### src/rtl/divisor_sum_classifier_if.sv
// divisor_sum_classifier_if: start/busy/done handshake and result bus for the divisor-sum classifier
interface divisor_sum_classifier_if #(parameter int WIDTH = 14);
  logic             start;
  logic [WIDTH-1:0] num;
  logic             busy;
  logic             done;
  logic [1:0]       cls;
  logic [WIDTH+1:0] div_sum;
  modport master (output start, num, input busy, done, cls, div_sum);
  modport slave  (input start, num, output busy, done, cls, div_sum);
endinterface

### src/rtl/divisor_sum_classifier.sv
// divisor_sum_classifier: sequential proper-divisor sum with deficient/perfect/abundant classification
module divisor_sum_classifier #(
  parameter int WIDTH      = 14,
  parameter bit EARLY_EXIT = 1'b1
) (
  input logic clk,
  input logic rst,
  divisor_sum_classifier_if.slave bus
);
  typedef enum logic [2:0] {IDLE, INIT, CHECK, SUB, TEST, FINAL} state_t;
  state_t state;
  logic [WIDTH-1:0] n, cnt, rem;
  logic [WIDTH+1:0] sum, sum_nxt, n_ext;
  assign n_ext   = {2'b00, n};
  assign sum_nxt = (rem == '0) ? sum + {2'b00, cnt} : sum;
  always_ff @(posedge clk) begin
    if (rst) begin
      state       <= IDLE;
      n           <= '0;
      cnt         <= '0;
      rem         <= '0;
      sum         <= '0;
      bus.busy    <= 1'b0;
      bus.done    <= 1'b0;
      bus.cls     <= 2'b00;
      bus.div_sum <= '0;
    end else begin
      bus.done <= 1'b0;
      case (state)
        IDLE: if (bus.start) begin
          n        <= bus.num;
          bus.busy <= 1'b1;
          state    <= INIT;
        end
        INIT: begin
          sum   <= (n > WIDTH'(1)) ? (WIDTH+2)'(1) : '0;
          cnt   <= WIDTH'(2);
          state <= CHECK;
        end
        CHECK: if (cnt > (n >> 1)) state <= FINAL;
        else begin
          rem   <= n;
          state <= SUB;
        end
        SUB: if (rem >= cnt) rem <= rem - cnt;
        else state <= TEST;
        // early exit uses the freshly updated sum, not the registered one
        TEST: begin
          sum   <= sum_nxt;
          cnt   <= cnt + WIDTH'(1);
          state <= (EARLY_EXIT && sum_nxt > n_ext) ? FINAL : CHECK;
        end
        FINAL: begin
          bus.div_sum <= sum;
          bus.cls     <= (n == '0) ? 2'b11 : (sum < n_ext) ? 2'b00 : (sum == n_ext) ? 2'b01 : 2'b10;
          bus.done    <= 1'b1;
          bus.busy    <= 1'b0;
          state       <= IDLE;
        end
        default: state <= IDLE;
      endcase
    end
  end
endmodule

### src/flat_wrapper.sv
// flat-port wrapper written by rule: the top's interface ports become plain ports
module divisor_sum_classifier_flat 
#(
  parameter int WIDTH      = 14,
  parameter bit EARLY_EXIT = 1'b1
)
  (clk, rst, bus_start, bus_num, bus_busy, bus_done, bus_cls, bus_div_sum);
  divisor_sum_classifier_if #(.WIDTH(WIDTH)) bus_i ();
  input logic clk;
  input logic rst;
  input wire logic [$bits(bus_i.start)-1:0] bus_start;
  input wire logic [$bits(bus_i.num)-1:0] bus_num;
  output wire logic [$bits(bus_i.busy)-1:0] bus_busy;
  output wire logic [$bits(bus_i.done)-1:0] bus_done;
  output wire logic [$bits(bus_i.cls)-1:0] bus_cls;
  output wire logic [$bits(bus_i.div_sum)-1:0] bus_div_sum;
  assign bus_i.start = bus_start;
  assign bus_i.num = bus_num;
  assign bus_busy = bus_i.busy;
  assign bus_done = bus_i.done;
  assign bus_cls = bus_i.cls;
  assign bus_div_sum = bus_i.div_sum;
  divisor_sum_classifier #(.WIDTH(WIDTH), .EARLY_EXIT(EARLY_EXIT)) u_core (.clk(clk), .rst(rst), .bus(bus_i));
endmodule
### config.mk
export PLATFORM = ihp-sg13g2
export DESIGN_NAME = divisor_sum_classifier_flat
export DESIGN_NICKNAME = d
export VERILOG_FILES = /design/src/rtl/divisor_sum_classifier_if.sv /design/src/rtl/divisor_sum_classifier.sv /design/src/flat_wrapper.sv
export SDC_FILE = /design/constraint.sdc
export NUM_CORES = 1
export LEC_CHECK = 0
export ABC_AREA = 1
export BUFFER_PORTS_ARGS = -buffer_cell sg13g2_buf_2
export CAP_MARGIN = 20
export CORE_ASPECT_RATIO = 1.4
export CORE_MARGIN = 24
export CORE_UTILIZATION = 45
export CTS_CLUSTER_DIAMETER = 50
export DETAILED_ROUTE_END_ITERATION = 8
export GPL_ROUTABILITY_DRIVEN = 0
export PLACE_DENSITY = 0.7
export SLEW_MARGIN = 20
export SYNTH_ARGS = -nofsm -noshare
export SYNTH_HDL_FRONTEND = slang
export SYNTH_SLANG_ARGS = --single-unit
### constraint.sdc
create_clock -name clk -period 2.01 [get_ports clk]
set_input_delay 0.603 -clock clk [delete_from_list [all_inputs] [get_ports clk]]
set_output_delay 0.603 -clock clk [all_outputs]
set_load 0.01 [all_outputs]
### ihp-sg13g2_excerpts/config.mk
# Excerpt of ihp-sg13g2/config.mk
# A value set with ?= is a default, which the design's own settings replace.
export DONT_USE_CELLS += \
sg13g2_lgcp_1 \
sg13g2_sighold \
sg13g2_slgcp_1 \
sg13g2_dfrbp_2
export IO_PLACER_V ?= Metal2
export IO_PLACER_H ?= Metal3
export MIN_ROUTING_LAYER    ?= Metal2
export MAX_ROUTING_LAYER    ?= Metal5
### ihp-sg13g2_excerpts/tech.lef
# Excerpt of ihp-sg13g2/lef/sg13g2_tech.lef
LAYER Metal2
  TYPE ROUTING ;
  DIRECTION VERTICAL ;
  PITCH 0.48 ;
  WIDTH 0.20 ;
END Metal2
LAYER Metal3
  TYPE ROUTING ;
  DIRECTION HORIZONTAL ;
  PITCH 0.42 ;
  WIDTH 0.20 ;
END Metal3
LAYER Metal4
  TYPE ROUTING ;
  DIRECTION VERTICAL ;
  PITCH 0.48 ;
  WIDTH 0.20 ;
END Metal4
LAYER Metal5
  TYPE ROUTING ;
  DIRECTION HORIZONTAL ;
  PITCH 0.42 ;
  WIDTH 0.20 ;
END Metal5
# Excerpt of ihp-sg13g2/lef/sg13g2_stdcell.lef
SITE CoreSite
  CLASS CORE ;
  SIZE 0.48 BY 3.78 ;
END CoreSite
### ihp-sg13g2_excerpts/setRC.tcl
# Excerpt of ihp-sg13g2/setRC.tcl
# Resistance in kohm and capacitance in pF, per um of wire. Final timing uses extracted values instead.
set_layer_rc -layer Metal2 -resistance 2.53519E-03 -capacitance 1.69121E-04
set_layer_rc -layer Metal3 -resistance 1.54329E-03 -capacitance 1.82832E-04
set_layer_rc -layer Metal4 -resistance 6.31424E-04 -capacitance 1.66454E-04
set_layer_rc -layer Metal5 -resistance 6.84051E-04 -capacitance 8.57431E-05
set_wire_rc -signal -resistance 2.07259E-03 -capacitance 1.73072E-04
set_wire_rc -clock -resistance 2.48603E-03 -capacitance 1.44812E-04
### ihp-sg13g2_excerpts/cells.lib
/* Excerpt of the cell library that the flow read, with its values unchanged. Cells: for some kinds
   of gate, the type with the most total area after synthesis of run 1. Some cells of the worst
   setup path after synthesis of run 1 are included. Delay tables are given for some arcs of that
   path. Other cells, attributes and tables are omitted. */
/* ihp-sg13g2/lib/sg13g2_stdcell_typ_1p20V_25C.lib */
library (sg13g2_stdcell_typ_1p20V_25C) {
  delay_model : table_lookup;
  capacitive_load_unit (1,pf);
  leakage_power_unit : "1pW";
  time_unit : "1ns";
  voltage_unit : "1V";
  input_threshold_pct_fall : 50;
  input_threshold_pct_rise : 50;
  nom_temperature : 25;
  nom_voltage : 1.2;
  output_threshold_pct_fall : 50;
  output_threshold_pct_rise : 50;
  slew_lower_threshold_pct_fall : 20;
  slew_lower_threshold_pct_rise : 20;
  slew_upper_threshold_pct_fall : 80;
  slew_upper_threshold_pct_rise : 80;
  operating_conditions (sg13g2_stdcell_typ_1p20V_25C) {
    process : 1;
    temperature : 25;
    voltage : 1.2;
  }
  lu_table_template (TIMING_DELAY_7x7ds1) {
    variable_1 : input_net_transition;
    variable_2 : total_output_net_capacitance;
  }
  cell (sg13g2_a21oi_1) {
    area : 9.072;
    cell_leakage_power : 114.477;
    pin (Y) {
      direction : "output";
      function : "!((A1*A2)+B1)";
    }
    pin (A1) {
      direction : "input";
      capacitance : 0.00301392;
    }
    pin (A2) {
      direction : "input";
      capacitance : 0.00304949;
    }
    pin (B1) {
      direction : "input";
      capacitance : 0.00287829;
    }
  }
  cell (sg13g2_buf_8) {
    area : 23.5872;
    pin (X) {
      direction : "output";
      function : "A";
      timing () {
        related_pin : "A";
        timing_sense : positive_unate;
        timing_type : combinational;
        cell_fall (TIMING_DELAY_7x7ds1) {
          index_1 ("0.0186, 0.0966, 0.174, 0.3294, 0.6408, 1.263, 2.5074");
          index_2 ("0.001, 0.1872, 0.312, 0.5184, 0.864, 1.44, 2.4");
          values ( \
            "0.0630408, 0.128584, 0.164302, 0.222447, 0.319423, 0.480942, 0.749679", \
            "0.100198, 0.166951, 0.202729, 0.260967, 0.357986, 0.519298, 0.787991", \
            "0.124937, 0.193854, 0.229647, 0.287936, 0.384826, 0.546217, 0.814808", \
            "0.160674, 0.234479, 0.270332, 0.328381, 0.425315, 0.58644, 0.855168", \
            "0.209615, 0.292884, 0.329405, 0.386781, 0.483137, 0.643491, 0.912004", \
            "0.270826, 0.368124, 0.405768, 0.465241, 0.5607, 0.720198, 0.98756", \
            "0.347584, 0.465706, 0.509064, 0.569767, 0.666411, 0.82741, 1.09411" \
          );
        }
      }
    }
    pin (A) {
      direction : "input";
      capacitance : 0.00856578;
    }
  }
  cell (sg13g2_dfrbpq_1) {
    area : 48.9888;
    cell_leakage_power : 510.516;
    pin (Q) {
      direction : "output";
      function : "IQ";
    }
    pin (CLK) {
      direction : "input";
      capacitance : 0.00276968;
    }
    pin (D) {
      direction : "input";
      capacitance : 0.00141962;
    }
    pin (RESET_B) {
      direction : "input";
      capacitance : 0.00508666;
    }
    ff (IQ,IQN) {
      clear : "RESET_B'";
      clocked_on : "CLK";
      next_state : "D";
    }
  }
  cell (sg13g2_nand2_1) {
    area : 7.2576;
    cell_leakage_power : 81.2456;
    pin (Y) {
      direction : "output";
      function : "!(A*B)";
    }
    pin (A) {
      direction : "input";
      capacitance : 0.00288593;
    }
    pin (B) {
      direction : "input";
      capacitance : 0.00297812;
    }
  }
  cell (sg13g2_nand3_1) {
    area : 9.072;
    pin (Y) {
      direction : "output";
      function : "!(A*B*C)";
      timing () {
        related_pin : "A";
        timing_sense : negative_unate;
        timing_type : combinational;
        cell_fall (TIMING_DELAY_7x7ds1) {
          index_1 ("0.0186, 0.0966, 0.174, 0.3294, 0.6408, 1.263, 2.5074");
          index_2 ("0.001, 0.0234, 0.039, 0.0648, 0.108, 0.18, 0.3");
          values ( \
            "0.0439296, 0.180243, 0.273306, 0.426913, 0.684112, 1.11264, 1.82685", \
            "0.0694206, 0.217081, 0.310674, 0.464647, 0.722055, 1.15111, 1.86538", \
            "0.0856332, 0.252329, 0.347774, 0.502035, 0.759518, 1.18809, 1.90242", \
            "0.108146, 0.311207, 0.416124, 0.575859, 0.834069, 1.2623, 1.97746", \
            "0.140848, 0.401689, 0.527262, 0.708536, 0.98259, 1.41476, 2.12781", \
            "0.187646, 0.531913, 0.692326, 0.915855, 1.23504, 1.70455, 2.43509", \
            "0.254861, 0.712685, 0.926169, 1.21319, 1.61689, 2.17871, 2.99382" \
          );
        }
      }
    }
    pin (A) {
      direction : "input";
      capacitance : 0.00287977;
    }
    pin (B) {
      direction : "input";
      capacitance : 0.00300949;
    }
    pin (C) {
      direction : "input";
      capacitance : 0.00297917;
    }
  }
}
==> After elaboration in Yosys (flattened, before gate mapping) <==
Index checks and enable logic that the tools add are counted.
Widths: inputs -> output; s select.
{ "op_classes": {"addsub": 3, "magnitude_cmp": 5, "n_eq_ne": 10, "muxes": 18, "n_reduce_logical": 10} }
{ "ops": {"columns": ["op", "count"], "rows": [
  ["$pmux 14 s2", 2],
  ["$pmux 16 s2", 1],
  ["$logic_not 14->1", 2],
  ["$mux 14", 2],
  ["$add 16x14->16", 1],
  ["$eq 16x14->1", 1],
  ["$gt 16x14->1", 1],
  ["$lt 16x14->1", 1],
  ["$mux 16", 1],
  ["$pmux 3 s5", 1],
  ["$add 14x1->14 const B", 1],
  ["$ge 14x14->1", 1],
  ["$gt 14x1->1 const B", 1],
  ["$gt 14x13->1", 1],
  ["$sub 14x14->14", 1],
  ["$mux 3", 4],
  ["$eq 3x2->1 const B", 2],
  ["$eq 3x3->1 const B", 2],
  ["$mux 2", 3],
  ["$ne 2x2->1 const B", 3],
  ["$reduce_and 2->1", 3],
  ["$reduce_bool 2->1", 3],
  ["$eq 3x1->1 const B", 1],
  ["$logic_not 3->1", 1],
  ["other kinds (4)", 6]
]} }
{ "totals": {"register_bits": 81, "out_inout_bits": 20} }

==> Depth between registers and ports, before layout <==
Gate-level depths: netlist of run 1.
{ "depth": {"word_depth": 5, "mapped_depth": 28, "mapped_depth_nobuf": 27} }

==> Worst setup path before layout of run 1 <==
No wires, ideal clock.
{ "synth_timing": {"kind": "reg2reg", "startpoint": "reg u_core.cnt[1]", "endpoint": "reg u_core.rem[2]", "t_arrival_ps": 1834, "required_ps": 1889, "setup_slack_ps": 55, "stages_incl_launch_ff": 26, "n_path_buf": 2, "path_cell_list": "dfrbpq_1 buf_16 xor2_1 inv_2 a21oi_2 nand2_2 nand3_1 nand3_1 nand3_1 nand3b_1 nand3_1 nand2_2 nand2_2 nand2_2 nand2_2 inv_2 nand2_2 nand2_2 nand3_1 nand3_1 nand2_2 nand2_2 buf_8 nand2_2 nand2_2 a21oi_2"} }
{ "synth_via": {"elab_chain_len": 3, "elab_cells_between_ends": 8} }
{ "synth_lines": {"columns": ["item", "line", "rtl"], "rows": [
  ["start: declaration", "divisor_sum_classifier.sv:12", "logic [WIDTH-1:0] n, cnt, rem;"],
  ["start signal: assignment", "divisor_sum_classifier.sv:50", "cnt <= cnt + WIDTH'(1);"],
  ["$sub 14x14->14, or another cell as far along", "divisor_sum_classifier.sv:45", "SUB: if (rem >= cnt) rem <= rem - cnt;"],
  ["$mux 14, or another cell as far along", "divisor_sum_classifier.sv:45", null],
  ["$pmux 14 s2 or $reduce_and 3->1 (tied branches)", null, null],
  ["end signal: assignment", "divisor_sum_classifier.sv:42", "rem <= n;"],
  ["end signal: assignment", "divisor_sum_classifier.sv:45", null],
  ["end: declaration", "divisor_sum_classifier.sv:12", null]
]} }
Several ways; a longest one is shown, not always the timed one. The select of a mux whose other input is x is not followed.
A chain may end at the register's enable or synchronous reset.

==> Worst setup path in the final report of run 1 <==
{ "layout_timing": {"startpoint": "reg u_core.cnt[0]", "endpoint": "reg u_core.state[1]"} }
{ "layout_via": {"elab_chain_len": 5, "elab_cells_between_ends": 10} }
{ "layout_lines": {"columns": ["item", "line", "rtl"], "rows": [
  ["$add 16x14->16", "divisor_sum_classifier.sv:15", "assign sum_nxt = (rem == '0) ? sum + {2'b00, cnt} : sum;"],
  ["$mux 16", "divisor_sum_classifier.sv:15", null],
  ["$gt 16x14->1", "divisor_sum_classifier.sv:51", "state <= (EARLY_EXIT && sum_nxt > n_ext) ? FINAL : CHECK;"],
  ["$mux 3", "divisor_sum_classifier.sv:51", null],
  ["$pmux 3 s5", "divisor_sum_classifier.sv:29", "case (state)"],
  ["end signal: assignment", "divisor_sum_classifier.sv:51", null],
  ["end: declaration", "divisor_sum_classifier.sv:11", "state_t state;"]
]} }
Several ways; a longest one is shown, not always the timed one.

==> Cells and area after synthesis of run 1, for the excerpt's cell types <==
{ "synth_cell_usage": {"columns": ["cell_type", "count", "area_um2"], "rows": [
  ["dfrbpq_1", 81, 3968.1],
  ["nand2_1", 196, 1422.5],
  ["a21oi_1", 108, 979.8],
  ["nand3_1", 43, 390.1],
  ["buf_8", 6, 141.5],
  ["other types (28)", 442, 3713.1],
  ["all cells", 876, 10615.1]
]} }

==> Slew, load and delay along the worst setup path after synthesis of run 1 <==
No wires, ideal clock.
{ "synth_launch": {"kind": "reg2reg", "launch_clk_at_ns": 0.0000} }
{ "synth_path_arcs": {"columns": ["cell_type", "arc", "edges", "input_slew_ns", "load_pF", "arc_delay_ns", "t_out_ns"], "rows": [
  ["dfrbpq_1", "CLK->Q", "rise->rise", 0.0000, 0.0173, 0.1948, 0.1948],
  ["buf_16", "A->X", "rise->rise", 0.0798, 0.0240, 0.0902, 0.2850],
  ["xor2_1", "A->X", "rise->rise", 0.0229, 0.0109, 0.1329, 0.4179],
  ["inv_2", "A->Y", "rise->fall", 0.1174, 0.0059, 0.0461, 0.4640],
  ["a21oi_2", "A1->Y", "fall->rise", 0.0316, 0.0110, 0.0767, 0.5407],
  ["nand2_2", "A->Y", "rise->fall", 0.0767, 0.0057, 0.0552, 0.5959],
  ["nand3_1", "A->Y", "fall->rise", 0.0401, 0.0088, 0.0562, 0.6522],
  ["nand3_1", "A->Y", "rise->fall", 0.0630, 0.0085, 0.1064, 0.7586],
  ["nand3_1", "A->Y", "fall->rise", 0.0994, 0.0060, 0.0685, 0.8270],
  ["nand3b_1", "B->Y", "rise->fall", 0.0536, 0.0085, 0.1144, 0.9415],
  ["nand3_1", "A->Y", "fall->rise", 0.0992, 0.0057, 0.0672, 1.0087],
  ["nand2_2", "A->Y", "rise->fall", 0.0524, 0.0112, 0.0612, 1.0699],
  ["[... 2 more ...]", null, null, null, null, null, null],
  ["nand2_2", "A->Y", "fall->rise", 0.0344, 0.0093, 0.0371, 1.1911],
  ["inv_2", "A->Y", "rise->fall", 0.0349, 0.0083, 0.0305, 1.2216],
  ["nand2_2", "A->Y", "fall->rise", 0.0217, 0.0089, 0.0327, 1.2543],
  ["nand2_2", "A->Y", "rise->fall", 0.0372, 0.0056, 0.0433, 1.2976],
  ["nand3_1", "A->Y", "fall->rise", 0.0355, 0.0114, 0.0622, 1.3598],
  ["nand3_1", "A->Y", "rise->fall", 0.0698, 0.0055, 0.0895, 1.4493],
  ["nand2_2", "A->Y", "fall->rise", 0.0774, 0.0115, 0.0538, 1.5031],
  ["nand2_2", "A->Y", "rise->fall", 0.0442, 0.0281, 0.0982, 1.6014],
  ["buf_8", "A->X", "fall->fall", 0.0961, 0.0362, 0.1126, 1.7140],
  ["nand2_2", "A->Y", "fall->rise", 0.0314, 0.0057, 0.0307, 1.7446],
  ["nand2_2", "A->Y", "rise->fall", 0.0348, 0.0055, 0.0424, 1.7870],
  ["a21oi_2", "B1->Y", "fall->rise", 0.0355, 0.0014, 0.0470, 1.8341]
]} }
{ "synth_capture": {"t_arrival_ns": 1.8341, "required_ns": 1.8895, "setup_slack_ns": 0.0554} }

==> impl.org, run 1 <==
** Run status
- Result of the run :: finished, violations left
- The checks that failed: max-fanout violations, negative setup slack.

** Setup path
- Destination of the critical timing path :: u_core.state[1]
- Crit path arrival time :: 2.27 ns
- Maximum fanout along the worst path :: 3
- Counting cells, the worst reg-to-reg path comes to 25.
- Worst reg2reg endpoint :: u_core.state[1]
- The worst setup path is captured at a register.
- Reg2reg setup slack :: -0.09 ns
- The worst register-to-register path begins at u_core.cnt[0].
- In this run the worst setup path begins at u_core.cnt[0].
- Crit start category :: register
- Setup Crit Path Kind :: reg2reg
- Required arrival time at the worst endpoint :: 2.18 ns

** STA
- The final critical path takes up 104.7% of the cycle.
- Slew at the pin with the worst max-slew slack :: 0.3966 ns
- Setup violations remaining at the end of the flow were counted as 17.
- Between clock sinks in the finished design, the worst skew comes to 0.006275 ns.
- In the post-route analysis, the smallest setup slack over all paths is -0.09391 ns.
- Final Hold Viols :: 0
- Final slew viol count :: 0
- In this run the tightest slew margin relative to its limit is 84.18%.
- Across all hold checks on the routed design, the worst slack comes to 0.2897 ns.
- Setup repair after global routing could not meet its margin everywhere.
- Max-fanout violation count :: 1
- Clock period minus worst slack :: 2.104 ns
- FMAX :: 475.3 MHz

** Floorplanning
- From left edge to right edge, the die measures 177.8 um.
- Height of the chip :: 229.7 um
- Starting utilization of the core area :: 46.11%
- The die covers 40850 um2.
- Rows :: 47
- During I/O placement, the number of pins put on the boundary was 37.
- Well-Tap Cells :: 0
- In this run the standard cell core region covers 23020 um2.

** Final layout
- The final layout contains 1208 nets.
- From synthesis to final layout, the design area changed by 31.43%.
- Register cell area after layout :: 3974 um2
- Fraction of final layout cells sized beyond drive strength 1 :: 13.70%
- Total area of multi-input combinational cells :: 5799 um2
- Antenna cell count :: 0
- The layout has 1361 filler cells.

** Worst hold path
- The worst hold path belongs to the class reg2reg.

** Power
- In this run, the combinational gates consume 47.5% of the power.
- Proportion of power drawn by flip-flops and latches :: 32.2%
- Summed over all nets, the switching power comes to 3.166 mW.
- VDD sags by at most 10.50 mV.
- The clock network accounts for 20.4% of the total power.
- After layout, the design draws a total of 8.831 mW.
- The analysis attributes to cell leakage a power of 625.6 nW.
- For this design the ratio of total power to cell area is 632.9 nW/um2.
- The internal power of the cells totals 5.664 mW.
- In this run switching power makes up 35.85% of total power.

** Clocking
- At the later pin of the worst-skew pair, clock insertion delay measures 0.30 ns.
- CTS root buf :: sg13g2_buf_8
- Number of sinks on the clock net :: 81
- TritonCTS built the clock tree.
- Num CTS Buffers :: 17
- After clock tree synthesis, the clock-pin slew on the worst setup and hold paths is 0.03 ns.
- No sink is reached through more buffers than the 2 on the longest clock path.
- The clock tree synthesis step divided the H-tree into 4 levels.

** Routing
- In the routed design, unresolved DRC markers number 0.
- The count of nets left with antenna violations once routing finished came out at 0.
- The pre-antenna-repair detailed-routing pass consisted of 4 iterations.
- Using the TritonRoute via totals, the vias-per-cell ratio works out to 5.615.
- For this block, the via count after detailed routing is 6760.
- Dividing the detail-routed wire length by the instance count gives 21.83 um.
- In this run, the number of DRC markers left after iteration 0 of detailed routing was 410.
- Final Routed Wirelength :: 26280 um

** Placement
- Post-DP HPWL :: 20150 um
- Number of buffer cells added on primary ports :: 36

** Yosys
- After synthesis the cells add up to 10620 um2.
- Most area-consuming cells after synthesis :: sg13g2_dfrbpq_1 (37%), sg13g2_nand2_1 (13%), sg13g2_a21oi_1 (9.2%), sg13g2_nor2_1 (7.0%), sg13g2_o21ai_1 (5.8%)
- Post-Synthesis Mean Instance Area :: 12.12 um2
- Counting every instance in the synthesized netlist gives 876.
- Most frequent cells after synthesis :: sg13g2_nand2_1 (196), sg13g2_a21oi_1 (108), sg13g2_inv_1 (106)
- In the post-synthesis netlist, the cell with the most instances is sg13g2_nand2_1.
- sg13g2_dfrbpq_1 takes more of the synthesized area than any other cell.
- Area share of the largest cell type after synthesis :: 37.38%
- Warnings from Yosys :: 1
- The synthesized design contains 81 register bits.
- Sequential cells were found to cover 37.38% of the synthesized design area.
- Count of unique library cells instantiated by Yosys :: 33
- Synth Flop Type :: sg13g2_dfrbpq_1

** Job
- Across the run, the number of max-cap violations was 0.

** Global route
- The number of antenna violations at the first check in global routing was 0.
- Total overflow reported by the global router :: 0
- Via count of the first global-routing pass :: 6008
- Total Routing Usage GR :: 8.680%
- Maximum number of pins on one net before global-route repair :: 17
- The first global-routing pass estimated 39660 um of wire.
## routing by layer
metal	routed length [um]	GRT usage, %	part of all wire (%)	vias to the layer above
Metal3	9788	11.34	37	313
Metal1	-	-	-	3486
Metal4	2170	0.2673	8.3	4
Metal2	14310	24.68	54	2957
Metal5	11	0	0.042	-
## how the worst min path moves through the flow
| stage | from | end | slack (ns) | cells after the start |
|---|---|---|---|---|
| floorplan | u_core.bus.div_sum[2] | u_core.bus.div_sum[2] | 0.29 | 2 |
| global placement | u_core.bus.div_sum[2] | u_core.bus.div_sum[2] | 0.28 | 2 |
| detailed placement | u_core.bus.div_sum[2] | u_core.bus.div_sum[2] | 0.29 | 2 |
| CTS | u_core.bus.div_sum[2] | u_core.bus.div_sum[2] | 0.29 | 2 |
| global route | u_core.bus.div_sum[2] | u_core.bus.div_sum[2] | 0.30 | 2 |
| finish | u_core.bus.div_sum[2] | u_core.bus.div_sum[2] | 0.29 | 2 |
## flip-flops by register name, indices dropped and copies added (netlist names)
signal              cells
u_core.bus.done         1
u_core.state            3
u_core.bus.busy         1
u_core.n               14
u_core.bus.div_sum     16
u_core.rem             14
u_core.bus.cls          2
u_core.sum             16
u_core.cnt             14
## cells in the final DEF, fill, tap and decap left out
cell type and n:
sg13g2_inv_2 13, sg13g2_nand3b_1 5, sg13g2_nand3_1 43, sg13g2_tiehi 81, sg13g2_buf_2 42, sg13g2_nor2b_1 5
sg13g2_o21ai_1 68, sg13g2_nand2b_1 13, sg13g2_buf_16 19, sg13g2_a221oi_1 2, sg13g2_a21oi_1 96, sg13g2_buf_1 205
sg13g2_buf_8 6, sg13g2_and3_1 1, sg13g2_inv_1 113, sg13g2_or2_2 1, sg13g2_nor4_1 6, sg13g2_and2_1 5
sg13g2_nor2_1 93, sg13g2_a22oi_1 25, sg13g2_nor2b_2 1, sg13g2_nor4_2 1, sg13g2_nor3_2 5, sg13g2_xor2_1 7
sg13g2_nand4_1 8, sg13g2_xnor2_1 8, sg13g2_nand2_2 44, sg13g2_nand2_1 169, sg13g2_nor2_2 13, sg13g2_inv_4 1
sg13g2_dfrbpq_2 3, sg13g2_nand2b_2 1, sg13g2_nor3_1 5, sg13g2_dfrbpq_1 78, sg13g2_a21o_1 3, sg13g2_a21oi_2 15
## power by group through the flow
stage / combinational (mW) / clock, mW / sequential [mW]
2_1_floorplan: 2.29 / 0 / 2.84
3_3_place_gp: 3.31 / 0 / 2.85
3_5_place_dp: 3.35 / 0 / 2.86
4_1_cts: 3.67 / 1.82 / 2.84
5_1_grt: 4.63 / 1.90 / 2.87
6_report: 4.19 / 1.80 / 2.84
## logic make-up (layout without fill, tap and decap cells)
| kind of cell | after synthesis | after routing | synth area share [%] |
|---|---|---|---|
| and+or+nand+nor | 419 | 419 | 31.74 |
| DFF | 81 | 81 | 37.38 |
| xor gates and xnor gates | 15 | 15 | 2.051 |
| AOI/OAI and AO/OA | 209 | 209 | 18.64 |
| buffers and inverters | 151 | 399 | 10.12 |
| other | 1 | 81 | 0.06837 |
## what timing repair did
action                                  4_1_cts  5_1_grt
hold buffers                                  0        0
cloned                                        0        0
hold endpoints to repair                      0        0
gates resized for setup                      23       55
endpoints found under the setup margin       21       26
pin swaps                                     8       25
setup buffers                                42       33
## cell type report
type                    instances  share of cell area (%)
clock buffers                  17                   5.371
clock inverters                15                  0.5852
inverters                     112                   4.577
multi-input cells             643                   41.56
flip-flops and latches         81                   28.48
tie cells                      81                   4.213
repair buffers                255                   15.21
## per-stage QoR
step	utilization, %	area [um2]	setup TNS, ns	setup WS, ns	std cells
after floorplan	-	11200	0	0.05537	956
after global routing	60.60	13950	-4.379	-0.2967	1204
after CTS	58.52	13470	-0.7622	-0.07108	1179
after global placement	53.03	12210	-0.5945	-0.1409	1105
after detailed placement	53.03	12210	-1.092	-0.1960	1105
final	60.60	13950	-0.7474	-0.09391	1204
## critical path, cell delays in order, from the launching register on
cell and delay, ns:
sg13g2_dfrbpq_2 0.19, sg13g2_nand2_2 0.06, sg13g2_o21ai_1 0.15, sg13g2_nand2_1 0.10, sg13g2_nand2_2 0.05, sg13g2_nand2_2 0.08
sg13g2_nand2_2 0.05, sg13g2_nand2b_1 0.08, sg13g2_nand2_2 0.05, sg13g2_nand3_1 0.12, sg13g2_nand2_1 0.07, sg13g2_nand3_1 0.11
sg13g2_buf_1 0.09, sg13g2_buf_1 0.06, sg13g2_buf_1 0.06, sg13g2_nand2b_1 0.06, sg13g2_a21oi_2 0.08, sg13g2_nor2_1 0.06
sg13g2_a21oi_1 0.04, sg13g2_nand2_1 0.05, sg13g2_nand2_1 0.06, sg13g2_nand2_1 0.05, sg13g2_nand2_2 0.05, sg13g2_nand2_2 0.04
sg13g2_nand3_1 0.08, sg13g2_a21oi_1 0.09
Power figures use the tool's default switching activity.
==> run 2, diff against run 1 <==
--- a/config.mk
+++ b/config.mk
@@ -5,7 +5,6 @@
 export SDC_FILE = /design/constraint.sdc
 export NUM_CORES = 1
 export LEC_CHECK = 0
-export ABC_AREA = 1
 export BUFFER_PORTS_ARGS = -buffer_cell sg13g2_buf_2
 export CAP_MARGIN = 20
 export CORE_ASPECT_RATIO = 1.4
@@ -14,7 +13,7 @@
 export CTS_CLUSTER_DIAMETER = 50
 export DETAILED_ROUTE_END_ITERATION = 8
 export GPL_ROUTABILITY_DRIVEN = 0
-export PLACE_DENSITY = 0.7
+export PLACE_DENSITY = 0.69
 export SLEW_MARGIN = 20
 export SYNTH_ARGS = -nofsm -noshare
 export SYNTH_HDL_FRONTEND = slang
==> run 2 against run 1 <==
The run still ends with max-fanout violations, negative setup slack unresolved. First-iteration DRC count grew 69%. Sequential cell count is the same. Clock power is essentially flat. Via count grew 27%. Final cell count grew 16%. Die area grew 16%. Non-clock buffer count grew 108. Critical path depth shrank 6. Setup slack lost 0.31 ns. Highest routed layer unchanged.
==> impl.org, run 2 <==
** Yosys
- Sorting the synthesized cells by area gives the leading types as sg13g2_dfrbpq_1 (31%), sg13g2_nand2_1 (7.6%), sg13g2_nor2_1 (7.0%), sg13g2_a21oi_1 (6.5%), sg13g2_o21ai_1 (6.4%).
- By count the netlist is led by sg13g2_nand2_1 (134), sg13g2_nor2_1 (123), sg13g2_a21oi_1 (92).
- The number of distinct library cells after synthesis came to 37 (+12%).
- Synth Flop Type :: sg13g2_dfrbpq_1
- The synthesized flop and latch total came to 81 (unchanged).
- Cell with the most instances after synthesis :: sg13g2_nand2_1
- Gate count after technology mapping :: 1026 (+17%)
- The area of the mapped netlist was 12810 um2 (+21%).
- The number of synthesis warnings came to 1 (unchanged).
- Post-Synthesis Mean Instance Area :: 12.48 um2 (+3.0%)
- Largest area contributor in the netlist :: sg13g2_dfrbpq_1
- Sequential element share of the synthesized area :: 30.98% (-6.4 points)
- Area share of the largest cell type after synthesis :: 30.98% (-6.4 points)

** Global route
- The largest net degree at the start of global routing came to 17 (unchanged).
- The global route total overflow came to 0 (unchanged).
- The number of global-route vias before repair was 8014 (+33%).
- Total Routing Usage GR :: 9.915% (+1.2 points)
- Initial antenna violation count :: 0 (unchanged)
- The first-pass GRT wire length came to 53840 um (+36%).

** Floorplanning
- Core outline area :: 28020 um2 (+22%)
- The initial core utilization is 45.71% (-0.40 points).
- The count of pins on the block boundary came to 37 (unchanged).
- The number of well taps came to 0 (unchanged).
- Rows :: 52 (+11%)
- Die Width :: 190.6 um (+7.2%)
- Height of the chip :: 247.6 um (+7.8%)
- The total die area came to 47190 um2 (+16%).

** Setup path
- Critical path endpoint category :: register
- The critical path data required time came to 2.19 ns (about the same).
- Setup Crit Path Kind :: reg2reg
- The critical path starts at u_core.cnt[1].
- Reg2reg setup slack :: -0.41 ns (-0.31 ns)
- Crit path arrival time :: 2.60 ns (+0.33 ns)
- Worst r2r src :: u_core.cnt[1]
- Crit start category :: register
- The largest driver fanout on the critical path was 4 (+1).

** Job
- Count of maximum capacitance violations :: 0 (unchanged)

** Clocking
- The post-cts hold buffer count was 0 (unchanged).
- Clock transition at path regs :: 0.03 ns (about the same)
- Clock latency at the later pin of the worst-skew pair :: 0.30 ns (about the same)
- The clock tree buffer depth is 2 (unchanged).
- The root buffer cell chosen for the clock tree is sg13g2_buf_8.
- The clock buffer count from CTS is 17 (unchanged).
- H-tree levels :: 4 (unchanged)
- TritonCTS built the clock tree.
- The clock sink count was 81 (unchanged).

** Routing
- Drt wl/cell :: 24.87 um (+14%)
- The iteration-0 DRC count of the detailed router was 693 (+69%).
- The vias after detailed routing is 8606 (+27%).
- The aggregate routed wire length came to 34740 um (+32%).
- DRT Pass-1 Iters :: 7 (+3)
- The mean number of vias per cell is 6.160 (+9.7%).
- The residual DRC count is 0 (unchanged).
- Remaining number of nets flagged by the antenna check after routing :: 0 (unchanged)

** Placement
- The number of buffers added on ports is 36 (unchanged).
- Total cell area at the placement stage :: 14860 um2 (+22%)
- The instance count after placement with tap cells included is 1305 (+18%).
- Post-DP HPWL :: 26880 um (+33%)

** Power
- Leakage :: 802.4 nW (+28%)
- The overall power of the completed layout was 7.772 mW (-12%).
- The power per standard cell area is 471.1 nW/um2 (-26%).
- The worst voltage drop across the vdd grid is 28.89 mV (+180%).

** STA
- The post-layout worst setup margin is -0.4079 ns (-0.3140 ns).
- Slew at the pin with the worst max-slew slack :: 0.3543 ns (-0.04229 ns)
- Max-fanout violation count :: 1 (unchanged)
- Final slew viol count :: 0 (unchanged)
- Worst slew margin relative to its limit :: 85.87% (+1.7 points)
- The maximum clock frequency came to 413.6 MHz (-13%).
- Setup repair after global routing could not meet its margin everywhere.
- Final Hold Viols :: 0 (unchanged)
- The final period demand of the worst path was 2.418 ns (+0.3140 ns).
- Share of the cycle needed by the critical path after routing :: 120.3% (+16 points)
- Hold WS :: 0.3003 ns (+0.01053 ns)
- The setup-violating endpoint count in the final report is 20 (+3).
- Worst clock skew on the final layout :: 0.004404 ns (-0.001871 ns)

** Final layout
- The area growth from synthesis to layout is 28.81%.
- Leaving out fill and tap cells, the most frequent cell in the layout is sg13g2_buf_1.
- Post-layout instance count excluding filler cells :: 1397 (+16%)
- The library cells used most frequently in the layout, excluding fill and tap cells, are sg13g2_buf_1 (262), sg13g2_nand2_1 (131), sg13g2_nor2_1 (118), sg13g2_o21ai_1 (91), sg13g2_a21oi_1 (83).
- The post-route cell area was 16500 um2 (+18%).
- The sequential standard cell area was 3990 um2 (+0.41%).
- Total area of multi-input combinational cells :: 7818 um2 (+35%)
- Utilization after layout :: 58.88% (-1.7 points)
- The largest registers in the layout are u_core.bus.div_sum: 16 flops, u_core.sum: 16 flops.
- The number of fill cells came to 1592 (+17%).
- Antenna cell count :: 0 (unchanged)
- The proportion of layout cells with a drive suffix above 1 came to 12.46% (-1.2 points).
- Total Nets Final :: 1401 (+16%)

** Run status
- Result of the run :: finished, violations left
- The final reports fail on max-fanout violations, negative setup slack.

** Worst hold path
- HP Start :: u_core.bus.div_sum[6]
- Worst Hold Class :: reg2reg
[run 2: cell count changes after synthesis, moves of 15 or more]
cell | before | now
sg13g2_buf_1 | 22 | 70
sg13g2_nor3_1 | 8 | 37
sg13g2_nand2_2 | 17 | 0
sg13g2_xnor2_1 | 8 | 42
sg13g2_inv_1 | 106 | 43
sg13g2_nand2b_1 | 13 | 37
sg13g2_and2_1 | 5 | 20
sg13g2_a221oi_1 | 2 | 24
sg13g2_nand2_1 | 196 | 134
sg13g2_nor2_1 | 102 | 123
sg13g2_o21ai_1 | 68 | 91
sg13g2_nand3_1 | 43 | 23
sg13g2_a21oi_1 | 108 | 92
[run 2: worst paths after layout]
path | to | cells past startpoint
worst max-delay path | u_core.state[0] | 19
worst min-delay path | u_core.bus.div_sum[6] | 2
worst max register to register | u_core.state[0] | 19
worst min register to register | u_core.bus.div_sum[6] | 2
[run 2: cells by family after synthesis]
family / after synthesis / share of synthesized area, %
compound gates: 257 / 20.14
xor+xnor: 54 / 6.120
mux: 11 / 1.558
buf+inv: 150 / 9.577
other cells: 1 / 0.05667
simple gates: 472 / 31.57
flops: 81 / 30.98
[run 2: layout make-up]
class                           count  share of cell area (%)
Clock inverter                     15                  0.4949
Sequential cell                    81                   24.18
Tie cell                           81                   3.563
Clock buffer                       17                   4.542
Multi-Input combinational cell    794                   47.39
Inverter                           46                   1.573
Timing Repair Buffer              363                   18.26
[run 2: timing repair]
item,CTS,global route
gates resized for setup,39,38
pin swaps,33,44
hold endpoints to repair,0,0
setup buffers,64,21
setup endpoints to repair,18,24
[run 2: per-stage QoR]
step | TNS (ns) | setup slack [ns]
2_1_floorplan | -0.05344 | -0.04204
3_5_place_dp | -4.634 | -0.3457
6_report | -4.631 | -0.4079
3_3_place_gp | -4.060 | -0.3017
5_1_grt | -7.340 | -0.5851
4_1_cts | -3.357 | -0.2840
[run 2: critical path, cell delays in order, from the launching register on]
cell and delay (ns):
sg13g2_dfrbpq_2 0.20, sg13g2_buf_8 0.08, sg13g2_a22oi_1 0.10, sg13g2_buf_1 0.10, sg13g2_nor2_2 0.06, sg13g2_buf_1 0.07
sg13g2_nand3b_1 0.15, sg13g2_buf_1 0.12, sg13g2_a21oi_1 0.15, sg13g2_nor4_1 0.09, sg13g2_nor3_1 0.17, sg13g2_buf_4 0.14
sg13g2_o21ai_1 0.06, sg13g2_or4_1 0.21, sg13g2_a22oi_1 0.12, sg13g2_o21ai_1 0.08, sg13g2_buf_2 0.10, sg13g2_nor2_2 0.07
sg13g2_o21ai_1 0.09, sg13g2_a21o_1 0.13
[run 2: where the power goes]
group	internal (mW)	switching (mW)	total, mW
clock network	1.21	0.613	1.83
logic	1.48	1.88	3.36
registers	2.45	0.131	2.58
total	5.15	2.62	7.77
[run 2: per-layer routing]
metal / vias up / global-route usage [%] / routed length [um]
Metal3: 476 / 13.36 / 13380
Metal2: 3904 / 26.54 / 17760
Metal1: 4220 / - / -
Metal4: 6 / 1.372 / 3566
Metal5: - / 0 / 39
